===== src/rtl/nibble_serial_adder_if.sv =====
// Operand/result handshake bundle for nibble_serial_adder.
// The slave modport is the adder side; master is the upstream/downstream driver.
interface nibble_serial_adder_if #(
  parameter int unsigned NIBBLES = 4
) ();
  localparam int unsigned W = 4 * NIBBLES;

  logic         valid_i;
  logic         ready_o;
  logic [W-1:0] a_i;
  logic [W-1:0] b_i;
  logic         carry_i;
  logic         valid_o;
  logic         ready_i;
  logic [W-1:0] sum_o;
  logic         carry_o;

  modport slave (
    input  valid_i, a_i, b_i, carry_i, ready_i,
    output ready_o, valid_o, sum_o, carry_o
  );

  modport master (
    output valid_i, a_i, b_i, carry_i, ready_i,
    input  ready_o, valid_o, sum_o, carry_o
  );
endinterface


===== src/rtl/nibble_serial_adder.sv =====
// Serial adder: one 4-bit slice per cycle, LSB nibble first, with a
// valid/ready handshake on both the operand and result sides.
module nibble_serial_adder #(
  parameter int unsigned NIBBLES = 4
) (
  input logic                  clk_i,
  input logic                  reset_i,
  nibble_serial_adder_if.slave bus
);
  localparam int unsigned W = 4 * NIBBLES;

  typedef enum logic [1:0] {StIdle, StCalc, StDone} state_e;

  state_e       state_q, state_d;
  logic [2:0]   cnt_q, cnt_d;
  logic [W-1:0] a_q, a_d;
  logic [W-1:0] b_q, b_d;
  logic [W-1:0] sum_q, sum_d;
  logic         carry_q, carry_d;
  logic         cout_q, cout_d;
  logic [4:0]   idx;
  logic [4:0]   nib;

  // Bit offset of the nibble being processed this cycle.
  assign idx = {cnt_q, 2'b00};

  always_comb begin
    state_d = state_q;
    cnt_d   = cnt_q;
    a_d     = a_q;
    b_d     = b_q;
    sum_d   = sum_q;
    carry_d = carry_q;
    cout_d  = cout_q;
    nib     = {1'b0, a_q[idx +: 4]} + {1'b0, b_q[idx +: 4]} + {4'b0000, carry_q};
    unique case (state_q)
      StIdle: begin
        if (bus.valid_i) begin
          a_d     = bus.a_i;
          b_d     = bus.b_i;
          carry_d = bus.carry_i;
          cnt_d   = '0;
          state_d = StCalc;
        end
      end
      StCalc: begin
        sum_d[idx +: 4] = nib[3:0];
        carry_d         = nib[4];
        cnt_d           = cnt_q + 3'd1;
        if (cnt_q == 3'(NIBBLES - 1)) begin
          cout_d  = nib[4];
          state_d = StDone;
        end
      end
      StDone: begin
        if (bus.ready_i) begin
          state_d = StIdle;
        end
      end
      default: state_d = StIdle;
    endcase
  end

  always_ff @(posedge clk_i) begin
    if (reset_i) begin
      state_q <= StIdle;
      cnt_q   <= '0;
      a_q     <= '0;
      b_q     <= '0;
      sum_q   <= '0;
      carry_q <= 1'b0;
      cout_q  <= 1'b0;
    end else begin
      state_q <= state_d;
      cnt_q   <= cnt_d;
      a_q     <= a_d;
      b_q     <= b_d;
      sum_q   <= sum_d;
      carry_q <= carry_d;
      cout_q  <= cout_d;
    end
  end

  assign bus.ready_o = (state_q == StIdle);
  assign bus.valid_o = (state_q == StDone);
  assign bus.sum_o   = sum_q;
  assign bus.carry_o = cout_q;
endmodule


===== src/flat_wrapper.sv =====
// flat-port wrapper written by rule: the top's interface ports become plain ports
module nibble_serial_adder_flat 
#(
  parameter int unsigned NIBBLES = 4
)
  (clk_i, reset_i, bus_valid_i, bus_a_i, bus_b_i, bus_carry_i, bus_ready_i, bus_ready_o, bus_valid_o, bus_sum_o, bus_carry_o);
  nibble_serial_adder_if #(.NIBBLES(NIBBLES)) bus_i ();
  input logic clk_i;
  input logic reset_i;
  input wire logic [$bits(bus_i.valid_i)-1:0] bus_valid_i;
  input wire logic [$bits(bus_i.a_i)-1:0] bus_a_i;
  input wire logic [$bits(bus_i.b_i)-1:0] bus_b_i;
  input wire logic [$bits(bus_i.carry_i)-1:0] bus_carry_i;
  input wire logic [$bits(bus_i.ready_i)-1:0] bus_ready_i;
  output wire logic [$bits(bus_i.ready_o)-1:0] bus_ready_o;
  output wire logic [$bits(bus_i.valid_o)-1:0] bus_valid_o;
  output wire logic [$bits(bus_i.sum_o)-1:0] bus_sum_o;
  output wire logic [$bits(bus_i.carry_o)-1:0] bus_carry_o;
  assign bus_i.valid_i = bus_valid_i;
  assign bus_i.a_i = bus_a_i;
  assign bus_i.b_i = bus_b_i;
  assign bus_i.carry_i = bus_carry_i;
  assign bus_i.ready_i = bus_ready_i;
  assign bus_ready_o = bus_i.ready_o;
  assign bus_valid_o = bus_i.valid_o;
  assign bus_sum_o = bus_i.sum_o;
  assign bus_carry_o = bus_i.carry_o;
  nibble_serial_adder #(.NIBBLES(NIBBLES)) u_core (.clk_i(clk_i), .reset_i(reset_i), .bus(bus_i));
endmodule

===== config.mk =====
export PLATFORM = ihp-sg13g2
export DESIGN_NAME = nibble_serial_adder_flat
export DESIGN_NICKNAME = d
export VERILOG_FILES = /design/src/rtl/nibble_serial_adder_if.sv /design/src/rtl/nibble_serial_adder.sv /design/src/flat_wrapper.sv
export SDC_FILE = /design/constraint.sdc
export NUM_CORES = 1
export LEC_CHECK = 0
export BUFFER_PORTS_ARGS = -buffer_cell sg13g2_buf_4
export CAP_MARGIN = 20
export CELL_PAD_IN_SITES_DETAIL_PLACEMENT = 1
export CELL_PAD_IN_SITES_GLOBAL_PLACEMENT = 2
export CORE_ASPECT_RATIO = 0.8
export CORE_MARGIN = 20
export CORE_UTILIZATION = 33
export DETAILED_ROUTE_END_ITERATION = 8
export GPL_ROUTABILITY_DRIVEN = 1
export MAX_ROUTING_LAYER = Metal4
export PLACE_DENSITY = 0.81
export SLEW_MARGIN = 5
export SYNTH_ARGS = -nofsm -noshare
export SYNTH_HDL_FRONTEND = slang
export SYNTH_SLANG_ARGS = --single-unit

===== constraint.sdc =====
create_clock -name clk_i -period 1.4 [get_ports clk_i]
set_input_delay 0.28 -clock clk_i [delete_from_list [all_inputs] [get_ports clk_i]]
set_output_delay 0.28 -clock clk_i [all_outputs]
set_load 0.005 [all_outputs]

== Word level (Yosys, flattened, before mapping) ==
Index checks and enable logic that the tools add are counted.

* Flip-flop bits (word level): 55
* Input bits: 37
* Output and inout bits: 19

* Reductions and logical operators: 6
* $add $sub $neg: 4
* Shifts and indexed selects: 4
* Equality and inequality tests: 6
* Multiplexer cells: 9

{| class="wikitable"
|+ Operators with widths
! cell !! number
|-
| indexed part select 16 x 6 -> 4 bit || 2
|-
| bitwise mux 16 bit || 1
|-
| variable shift 4 x 7 -> 16 bit (first input constant) || 1
|-
| indexed part select 4 x 7 -> 16 bit || 1
|-
| negation 5 -> 7 bit || 1
|-
| 2-to-1 mux 2 bit || 3
|-
| one-hot mux 2 bit (3 select lines) || 1
|-
| one-hot mux 3 bit (2 select lines) || 1
|-
| AND reduction 2 bit || 3
|-
| adder 4 x 4 -> 5 bit || 1
|-
| adder 5 x 1 -> 5 bit || 1
|-
| != test 2 bit (second input constant) || 2
|-
| adder 3 x 1 -> 3 bit (second input constant) || 1
|-
| equality test 3 x 2 -> 1 bit (second input constant) || 1
|-
| 2-to-1 mux 3 bit || 1
|-
| AND reduction 3 bit || 1
|-
| equality test 2 x 1 -> 1 bit (second input constant) || 1
|-
| equality test 2 bit (second input constant) || 1
|-
| zero test 2 bit || 1
|-
| != test 2 x 1 -> 1 bit (second input constant) || 1
|-
| one-hot mux 1 bit (2 select lines) || 1
|-
| nonzero test 2 bit || 1
|-
| 2-to-1 mux 1 bit || 1
|}

== Depth between registers and ports, before layout ==
Gate-level depths: netlist of the first run.

* Depth after elaboration: 5
* Gate-level depth with buffers: 8
* Mapped depth without buffers: 5

== Least setup slack after synthesis of the first run ==
Ideal clock, no wire load.

* Path kind: register to register
* From: register u_core.cnt_q[0]
* To: register u_core.sum_q[11] (netlist: u_core.bus.sum_o[11])
* Arrival: 1.267 ns
* Setup slack: 0.013 ns
* Period minus slack after synthesis: 1.387 ns
* Cell stages (with the launch flop): 8
* Data required time: 1.280 ns
* Cells stage by stage: dfrbpq_1 -> buf_16 -> mux4_1 -> o21ai_1 -> buf_1 -> a221oi_1 -> or3_1 -> and4_1

* Longest elaborated chain between the ends: 5
* Elaborated cells on any way between the ends: 8

{| class="wikitable"
|+ RTL lines
! what !! line !! source
|-
| from (decl) || nibble_serial_adder.sv:15 || <nowiki>logic [2:0] cnt_q, cnt_d;</nowiki>
|-
| from (signal assigned) || nibble_serial_adder.sv:75 || <nowiki>cnt_q <= cnt_d;</nowiki>
|-
| indexed part select 16 x 6 -> 4 bit || nibble_serial_adder.sv:35 || <nowiki>nib = {1'b0, a_q[idx +: 4]} + {1'b0, b_q[idx +: 4]} + {4'b0000, carry_q};</nowiki>
|-
| adder 4 x 4 -> 5 bit || nibble_serial_adder.sv:35 ||
|-
| adder 5 x 1 -> 5 bit || nibble_serial_adder.sv:35 ||
|-
| indexed part select 4 x 7 -> 16 bit || nibble_serial_adder.sv:47 || <nowiki>sum_d[idx +: 4] = nib[3:0];</nowiki>
|-
| bitwise mux 16 bit * || nibble_serial_adder.sv:47 ||
|-
| to (signal assigned) || nibble_serial_adder.sv:78 || <nowiki>sum_q <= sum_d;</nowiki>
|-
| to (decl) || nibble_serial_adder.sv:18 || <nowiki>logic [W-1:0] sum_q, sum_d;</nowiki>
|}

Mark *: on every way between the ends. The rest lies on a longest branch, timed or not.
A chain may end at the register's enable or synchronous reset.

== Worst setup path after layout of the first run ==
Same ends and word-level chain as after synthesis.

==> run metrics, run 1 <==
largest family of logic cells by synthesized area=simple AND/OR/NAND/NOR gates; Layout Cells excl Fill=503; post-synth top area share=49.8%; Setup crit start kind=register; drt wl/cell=25.7 µm; Clock transition at path regs=0.03 ns; top cells by area, synth=dfrbpq_1 50%, nand2_1 10%, a21oi_1 6.5%, mux4_1 5.6%, nand3_1 3.2%; Die Span X=183 µm; CP max-delay cell=mux4_1; Hold Fails Final Rpt=0; vias in the first global route=3103; Max-slew headroom=87.3%; synthesized flop and latch total=55; Crit path required time=1.46 ns; CTS sink cnt=55; worst path bufs/invs=3; compound-cell area share of the yosys netlist=11.5%; xor and xnor area share after synthesis=1.34%; placer congestion estimate=0.612; via count=2774; row cnt=29; violated checks=setup timing; worst-path fanout max=5; Yosys top cell by area=dfrbpq_1; Remaining DRCs=0; GRT Util Overall=8.73%; largest net degree at the start of global routing=9; leakage=0.518 µW; crit-path cells=buf_8 > mux4_1 > o21ai_1 > buf_1 > a221oi_1 > buf_2 > o21ai_1 > and4_1; First-pass DRT Iterations=4; Final Slew Violations=0; period utilization=101%; Routed WL=12900 µm; multiplexer area fraction after synthesis=5.63%; Max Cap Viol=0; n_diodes=0; hold_buf cts=0; CP most frequent cell=o21ai_1; Die Area=28300 µm²; PD cells=489 nW/µm²; Avg Cell Area, Syn=16.2 µm²; final count of negative-setup-slack endpoints=2; f_max=705 MHz; RSZ-0062 raised after global routing=true; Vias/cell=5.51; critical path's top delay family=compound AO/OA/AOI/OAI gates; core area=15700 µm²; TritonCTS clock tree=done; final worst setup slack=-0.0175 ns; Die Y=155 µm; critical path arrival=1.48 ns; Port Buffers=55; Hold Crit Class=primary input to register; TAP cells=0; cts bufs inserted=9; Synth warnings=1; Clock Path Buffers=2; initial antenna violation count=0; initial core utilization=34.5%; Hold Slack=0.272 ns; IO Count=56; share of cells above drive strength 1=17.5%; antenna-violating nets left=0; simple-gate share of the synthesized area=26.4%; Initial DRC Count=104; GRT Residual Overflow=0; Post-Synthesis Cell Area=5410 µm²; worst slew pin tran=0.318 ns; Clock Latency Late Sink=0.18 ns; status=complete, but fails checks; synthesized instance count=335; Post-Route Skew=0.00552 ns; WS Path Type=register to register; dpl ws=-0.129 ns; CTS H-Tree Depth=3; Synth cell types=29; Cells after DPL=477; detailed placement HPWL=10500 µm; Period minus WS final=1.42 ns; post-synthesis sequential area ratio=49.8%; CP peak stage delay=0.25 ns; Fin Setup TNS=-0.0293 ns; Tot Pwr=3530 µW; Clk Tree Root Cell=buf_8; area grow syn2layout=33.2%; Setup crit end kind=register; max-fanout violation count=0; Layout Nets=541; first-pass GRT wire length=20400 µm; peak supply drop=7.28 mV
## where the power goes
| part | internal (µW) | switching (µW) |
|---|---|---|
| clock | 476 | 388 |
| combinational | 205 | 214 |
| sequential | 2210 | 33.1 |
## metrics by stage
stage          utilization [%]  area [µm²]
2_1_floorplan                -        5810
3_3_place_gp              43.5        6830
3_5_place_dp              43.5        6830
4_1_cts                   45.4        7130
5_1_grt                   46.0        7210
6_report                  46.0        7210
## placed cells by master (no fill, tap or decap), types with 3 or more instances in the layout
cell and instances:
nand4_1 7, xnor2_1 3, a21oi_1 37, tiehi 55, buf_1 56, inv_1 9
o21ai_1 19, nand3_1 19, mux4_1 8, buf_8 11, nor4_1 6, nor2_1 21
dfrbpq_1 53, nand2_1 76, or3_1 4, nand2b_1 6, a22oi_1 4, buf_4 58
nor3_1 14, buf_2 11
## cells by family after synthesis
kind of cell	Yosys count
xor gates and xnor gates	5
DFF	55
buffers and inverters	31
muxes	8
AOI/OAI and AO/OA	66
other	1
and+or+nand+nor	169
## worst min-delay path, cell delays in order
cell and delay, ns:
buf_4 0.06, nand2_1 0.03, a21oi_1 0.05
## worst paths after layout
check | start | end | slack, ns | cells after the start
max | u_core.cnt_q[0]$_SDFFE_PP0P_ | u_core.bus.sum_o[11]$_SDFFE_PP0P_ | -0.02 | 8
min | bus_b_i[4] | u_core.b_q[4]$_SDFFE_PP0P_ | 0.27 | 3
max reg2reg | u_core.cnt_q[0]$_SDFFE_PP0P_ | u_core.bus.sum_o[11]$_SDFFE_PP0P_ | -0.02 | 8
min reg2reg | u_core.bus.sum_o[2]$_SDFFE_PP0P_ | u_core.bus.sum_o[2]$_SDFFE_PP0P_ | 0.29 | 2
## timing repair
| action | 4_1_cts | 5_1_grt |
|---|---|---|
| pin swaps | 14 | 12 |
| setup endpoints to repair | 14 | 18 |
| gates cloned | 0 | 0 |
| gates resized for setup | 6 | 9 |
| setup buffers | 9 | 9 |
## cells in the mapped netlist
cell type / number
nor4_1: 6
nor3_1: 16
a221oi_1: 2
buf_16: 1
or3_1: 4
nand2_1: 76
nand4_1: 7
or2_1: 2
a22oi_1: 4
o21ai_1: 19
and3_1: 2
xnor2_1: 3
xor2_1: 2
tiehi: 1
nand2b_1: 6
buf_1: 20
a21o_1: 2
inv_1: 8
nor2b_1: 1
dfrbpq_1: 55
and2_1: 2
nand3b_1: 2
and4_1: 2
or4_1: 2
nand3_1: 19
a21oi_1: 39
buf_8: 2
mux4_1: 8
nor2_1: 22
## routing by layer
layer	GRT usage, %	vias up	wire length [µm]
Metal2	15.7	1224	7130
Metal5	-	-	0
Metal3	10.1	43	5540
Metal4	0	0	241
Metal1	-	1507	-
## area by class of cell
class / instances / area [µm²]
Tie cell: 55 / 399
Timing Repair Buffer: 127 / 1400
Fill cell: 1113 / 8470
Inverter: 8 / 43.5
Clock buffer: 9 / 212
Clock inverter: 1 / 5.44
Multi-Input combinational cell: 248 / 2460
Sequential cell: 55 / 2700
## flip-flops by register name, summed over array words and instances (netlist names)
signal              count
u_core.bus.carry_o      1
u_core.state_q          2
u_core.carry_q          1
u_core.a_q             16
u_core.b_q             16
u_core.cnt_q            3
u_core.bus.sum_o       16
Note: power is estimated with default switching activity, not from simulation.
==> run 2, diff against run 1 <==
Settings changed: CELL_PAD_IN_SITES_DETAIL_PLACEMENT 1 to default, CELL_PAD_IN_SITES_GLOBAL_PLACEMENT 2 to default, CORE_UTILIZATION 33 to 35, PLACE_DENSITY 0.81 to 0.61.
==> run metrics, run 2 (synthesis results as in run 1) <==
CTS H-Tree Depth=3 (unchanged); placer congestion estimate=0.623 (+1.9%); final count of negative-setup-slack endpoints=0 (-2); Layout Nets=529 (-2.2%); Routed WL=11300 µm (-12%); Die Span X=179 µm (-2.3%); dpl ws=-0.115 ns (+0.0138 ns); commonest non-fill, non-tap cells in the layout=76 x nand2_1, 56 x buf_4, 55 x tiehi; TritonCTS clock tree=done; register area=2700 µm² (unchanged); Initial DRC Count=113 (+8.7%); Post-Route Skew=0.00535 ns (-0.000171 ns); Hold Fails Final Rpt=0 (unchanged); crit-path cells=buf_8 > mux4_1 > o21ai_1 > buf_2 > a221oi_1 > buf_2 > buf_1 > o21ai_1 > a21oi_2; Fin Setup TNS=0 ns (+0.0293 ns); Port Buffers=55 (unchanged); Final Slew Violations=0 (unchanged); PD cells=490 nW/µm² (+0.15%); CTS sink cnt=55 (unchanged); period utilization=97.2% (-4.1 points); Hold Slack=0.261 ns (-0.0114 ns); vias in the first global route=2848 (-8.2%); critical path arrival=1.42 ns (-0.06 ns); n_diodes=0 (unchanged); peak supply drop=6.21 mV (-15%); RSZ-0062 raised after global routing=true; GRT Util Overall=8.07% (-0.67 points); antenna-violating nets left=0 (unchanged); area grow syn2layout=32.5%; TAP cells=0 (unchanged); detailed placement HPWL=9320 µm (-11%); Period minus WS final=1.36 ns (-0.0567 ns); Max-slew headroom=90.9% (+3.6 points); Worst Reg-to-Reg Cells=9 (+1); RR Endpoint=u_core.carry_q$_SDFFE_PP0P_; Setup crit start kind=register; Setup crit end kind=register; Final Core Density=48.9% (+2.8 points); GRT Residual Overflow=0 (unchanged); worst path bufs/invs=4 (+1); filler instances=858 (-23%); leakage=0.509 µW (-1.7%); CP endpoint=u_core.carry_q$_SDFFE_PP0P_; largest net degree at the start of global routing=9 (unchanged); WS Path Type=register to register; worst slew pin tran=0.228 ns (-0.0906 ns); critical path depth=9 (+1); drt wl/cell=23.0 µm (-10%); Die Area=27100 µm² (-4.4%); worst-path fanout max=6 (+1); initial core utilization=36.9% (+2.3 points); via count=2713 (-2.2%); initial antenna violation count=0 (unchanged); Clock transition at path regs=0.03 ns (about the same); row cnt=28 (-3.4%); Critical Path Source=u_core.cnt_q[0]$_SDFFE_PP0P_; Crit path required time=1.46 ns (about the same); Hold Crit Class=primary input to register; first-pass GRT wire length=18100 µm (-11%); core area=14700 µm² (-6.4%); Vias/cell=5.53 (+0.19%); final worst setup slack=0.0392 ns (+0.0567 ns); Max Cap Viol=0 (unchanged); worst r2r src=u_core.cnt_q[0]$_SDFFE_PP0P_; FF-to-FF setup slack=0.04 ns (+0.06 ns); Clk Tree Root Cell=buf_8; Multi-input gate area=2470 µm² (+0.37%); Clock Path Buffers=2 (unchanged); f_max=735 MHz (+4.2%); IO Count=56 (unchanged); Remaining DRCs=0 (unchanged); CP max-delay cell=mux4_1; Die Y=151 µm (-2.1%); status=completed; CP peak stage delay=0.26 ns (about the same); Clock Latency Late Sink=0.18 ns (about the same); commonest non-fill, non-tap cell in the layout=nand2_1; cts bufs inserted=9 (unchanged); critical path's top delay family=buffers and inverters; share of cells above drive strength 1=18.3% (+0.83 points); max-fanout violation count=0 (unchanged); First-pass DRT Iterations=4 (unchanged)
run 2: timing repair:
action                                  4_1_cts  5_1_grt
hold buffers                                  0        0
resized for setup                             3       14
cloned                                        0        0
setup buffers                                 4        5
pin swaps                                     3       12
endpoints found under the setup margin       13       14
run 2: how the worst min path moves through the flow:
stage | startpoint | to | slack, ns | cells after the start
finish | reset_i | u_core.bus.sum_o[8]$_SDFFE_PP0P_ | 0.26 | 2
global route | reset_i | u_core.bus.sum_o[12]$_SDFFE_PP0P_ | 0.25 | 2
CTS | reset_i | u_core.bus.sum_o[12]$_SDFFE_PP0P_ | 0.25 | 2
detailed placement | u_core.bus.sum_o[14]$_SDFFE_PP0P_ | u_core.bus.sum_o[14]$_SDFFE_PP0P_ | 0.29 | 2
global placement | u_core.bus.sum_o[1]$_SDFFE_PP0P_ | u_core.bus.sum_o[1]$_SDFFE_PP0P_ | 0.28 | 2
floorplan | u_core.bus.sum_o[6]$_SDFFE_PP0P_ | u_core.bus.sum_o[6]$_SDFFE_PP0P_ | 0.27 | 2
run 2: cell type report:
type | instances | area share [%]
clock buffers | 9 | 2.96
inverters | 8 | 0.607
multi-input cells | 248 | 34.4
flip-flops and latches | 55 | 37.6
repair buffers | 115 | 18.7
clock inverters | 1 | 0.0759
tie cells | 55 | 5.57
run 2: worst reg2reg max path, stage by stage (launching register included):
cell	delay (ns)
dfrbpq_2	0.19
buf_8	0.09
mux4_1	0.26
o21ai_1	0.11
buf_2	0.13
a221oi_1	0.08
buf_2	0.12
buf_1	0.08
o21ai_1	0.11
a21oi_2	0.08
run 2: report_power, final:
part | switching, µW | total, µW | internal [µW]
combinational | 202 | 409 | 207
sequential | 30.1 | 2240 | 2210
clock | 385 | 861 | 476
total | 617 | 3510 | 2900
run 2: metal layers:
metal / global-route usage (%) / vias to the layer above / routed length (µm)
Metal5: - / - / 0
Metal4: 0 / 0 / 320
Metal3: 9.50 / 46 / 4950
Metal2: 14.3 / 1183 / 6040
Metal1: - / 1484 / -
run 2: metrics by stage:
step,cell area [µm²],total power (µW),cells
final,7170,3510,491
after global routing,7170,3630,491
after CTS,7090,3520,488
after detailed placement,6830,2650,474
after global placement,6830,2640,474
after floorplan,5810,2480,389
==> run 3, diff against run 2 <==
Settings changed: ABC_AREA from default to 1.
==> run metrics, run 3 <==
WS Path Type=register to register; placer congestion estimate=0.626 (+0.40%); Die Y=146 µm (-3.5%); Clk Tree Root Cell=buf_4; Internal=2690 µW (-7.1%); synthesized instance count=314 (-6.3%); area grow syn2layout=36.1%; post-synthesis sequential area ratio=54.9% (+5.1 points); Max Cap Viol=0 (unchanged); status=completed; period utilization=99.9% (+2.7 points); Hold Fails Final Rpt=0 (unchanged); Remaining DRCs=0 (unchanged); Clock Latency Late Sink=0.23 ns (+0.05 ns); Hold Crit Class=primary input to register; largest net degree at the start of global routing=9 (unchanged); Max-slew headroom=84.5% (-6.4 points); CTS H-Tree Depth=3 (unchanged); CP max-delay cell=dfrbpq_2; synthesized flop and latch total=55 (unchanged); sequential power share=69.4% (+5.6 points); vias in the first global route=2580 (-9.4%); first-pass GRT wire length=15800 µm (-13%); Hold Slack=0.194 ns (-0.0663 ns); Setup crit end kind=register; DR WL Metal3=4530 µm (-8.6%); filler instances=814 (-5.1%); n_diodes=0 (unchanged); wire length on Metal4=94 µm (-71%); share of cells above drive strength 1=26.1% (+7.7 points); Layout Nets=510 (-3.6%); clock share of power=17.0% (-7.5 points); Die Span X=172 µm (-3.7%); CP peak stage delay=0.26 ns (about the same); Clock transition at path regs=0.05 ns (+0.02 ns); Initial DRC Count=52 (-54%); max-fanout violation count=0 (unchanged); Period minus WS final=1.40 ns (+0.0382 ns); CTS sink cnt=55 (unchanged); Sw Ratio=18.3% (+0.72 points); Vias/cell=4.98 (-9.9%); worst slew pin tran=0.389 ns (+0.161 ns); antenna-violating nets left=0 (unchanged); peak supply drop=9.56 mV (+54%); Yosys top cell by area=dfrbpq_1; TAP cells=0 (unchanged); initial antenna violation count=0 (unchanged); First-pass DRT Iterations=4 (unchanged); Post-synth top cells=56 x a21oi_1, 55 x dfrbpq_1, 53 x o21ai_1, 41 x inv_1, 28 x nand2_1; PD cells=493 nW/µm² (+0.60%); Clock Path Buffers=2 (unchanged); Final Slew Violations=0 (unchanged); drt wl/cell=20.9 µm (-9.2%); f_max=715 MHz (-2.7%); Setup crit start kind=register; crit-path cells=inv_4 > nor2_2 > inv_2 > o21ai_1 > nor3_2 > nor2_2 > buf_1 > nand2_1 > nand2_2 > nand2_2 > nand2_2 > nand2_2 > nand2_2 > a21oi_2; Switch Pwr=602 µW (-2.5%); Avg Cell Area, Syn=15.6 µm² (-3.3%); Synth cell types=24 (-17%); Synth warnings=1 (unchanged); Crit path required time=1.51 ns (+0.05 ns); combinational fraction of design power=13.7% (+2.0 points); detailed placement HPWL=8050 µm (-14%); final count of negative-setup-slack endpoints=0 (unchanged); GRT Util Overall=7.63% (-0.44 points); CP most frequent cell=nand2_2; via count=2349 (-13%); Post-Synthesis Cell Area=4910 µm² (-9.3%); IO Count=56 (unchanged); RSZ-0062 raised after global routing=true; most numerous cell in the Yosys netlist=a21oi_1; Port Buffers=55 (unchanged); cts bufs inserted=9 (unchanged); Post-Route Skew=0.00391 ns (-0.00144 ns); Routed WL=9870 µm (-13%); core area=13500 µm² (-8.2%); leakage=0.459 µW (-9.8%); initial core utilization=36.4% (-0.43 points); Die Area=25200 µm² (-7.1%); commonest non-fill, non-tap cell in the layout=buf_4; GRT Residual Overflow=0 (unchanged); TritonCTS clock tree=done; max layer used=Metal4; commonest non-fill, non-tap cells in the layout=65 x buf_4, 55 x tiehi, 53 x o21ai_1, 53 x dfrbpq_1, 46 x a21oi_1; worst-path fanout max=7 (+1); DRT Metal2 WL=5250 µm (-13%); row cnt=27 (-3.6%); critical path arrival=1.50 ns (+0.08 ns); post-synth top area share=54.9% (+5.1 points); most common flop cell mapped by yosys=dfrbpq_1; top cells by area, synth=dfrbpq_1 55%, a21oi_1 10%, o21ai_1 9.8%, inv_1 4.5%, nand2_1 4.1%; hold_buf cts=0 (unchanged); Final Core Density=49.6% (+0.74 points)
[run 3: cell count changes in the layout (fill, tap and decap cells not counted), sizes merged, moves of 6 or more]
cell   before  now
a21oi      39   56
buf       124  117
inv         9   46
mux4        8    0
nand2      76   36
nand3      19   12
nand4       7    0
nor2b       1    7
nor3       16    4
nor4        6    0
o21ai      19   53
[run 3: logic make-up (layout without fill, tap and decap cells)]
logic type                count (synthesis)  count (layout)  share of synthesized area, %
AOI/OAI and AO/OA                       116             116                          21.8
xor gates and xnor gates                  2               2                         0.591
other                                     1              55                         0.148
DFF                                      55              55                          54.9
buffers and inverters                    59             163                          8.46
and+or+nand+nor                          81              81                          14.2
[run 3: cell type report]
type	count	area [µm²]	area share [%]
flip-flops and latches	55	2700	40.4
clock inverters	1	5.44	0.0815
inverters	45	261	3.91
clock buffers	9	131	1.96
tie cells	55	399	5.98
repair buffers	108	1290	19.3
multi-input cells	199	1900	28.4
[run 3: stage by stage]
stage	setup TNS [ns]	instance area, µm²	instances	total power [µW]	setup slack [ns]
2_1_floorplan	0	5300	368	2530	0.161
3_3_place_gp	-0.246	6300	450	2710	-0.0502
3_5_place_dp	-0.697	6300	450	2720	-0.0869
4_1_cts	0	6460	462	3280	0.00266
5_1_grt	-0.694	6680	472	3440	-0.0803
6_report	0	6680	472	3290	0.00105
[run 3: path summary, 6_finish.rpt]
check / end / start / depth (start not counted) / slack (ns)
min: u_core.state_q[1]$_SDFFE_PP0P_ / reset_i / 2 / 0.19
max reg2reg: u_core.bus.sum_o[3]$_SDFFE_PP0P_ / u_core.cnt_q[0]$_SDFFE_PP0P_ / 14 / 0.001
max: u_core.bus.sum_o[3]$_SDFFE_PP0P_ / u_core.cnt_q[0]$_SDFFE_PP0P_ / 14 / 0.001
min reg2reg: u_core.b_q[2]$_SDFFE_PP0P_ / u_core.b_q[2]$_SDFFE_PP0P_ / 2 / 0.30
[run 3: repair_timing]
item / in CTS / in global routing
setup endpoints to repair: 14 / 14
setup buffers: 2 / 10
resized for setup: 3 / 29
hold endpoints to repair: 0 / 0
pin swaps: 1 / 14
[run 3: power by group through the flow]
stage,registers (µW),logic [µW],clock network [µW]
2_1_floorplan,2290,232,0
3_3_place_gp,2310,402,0
3_5_place_dp,2310,409,0
4_1_cts,2280,412,588
5_1_grt,2290,507,641
6_report,2280,450,559
[run 3: critical path, delay by kind of cell (launching register included)]
kind                   cells  cell delay [ns]
AO/OA/AOI/OAI              2             0.19
buffers and inverters      3             0.19
flip-flops                 1             0.26
AND/OR/NAND/NOR            9             0.63
[run 3: per-layer routing]
| layer | up-vias | global-route usage, % |
|---|---|---|
| Metal2 | 984 | 13.0 |
| Metal1 | 1345 | - |
| Metal4 | 0 | 0 |
| Metal5 | - | - |
| Metal3 | 20 | 9.40 |
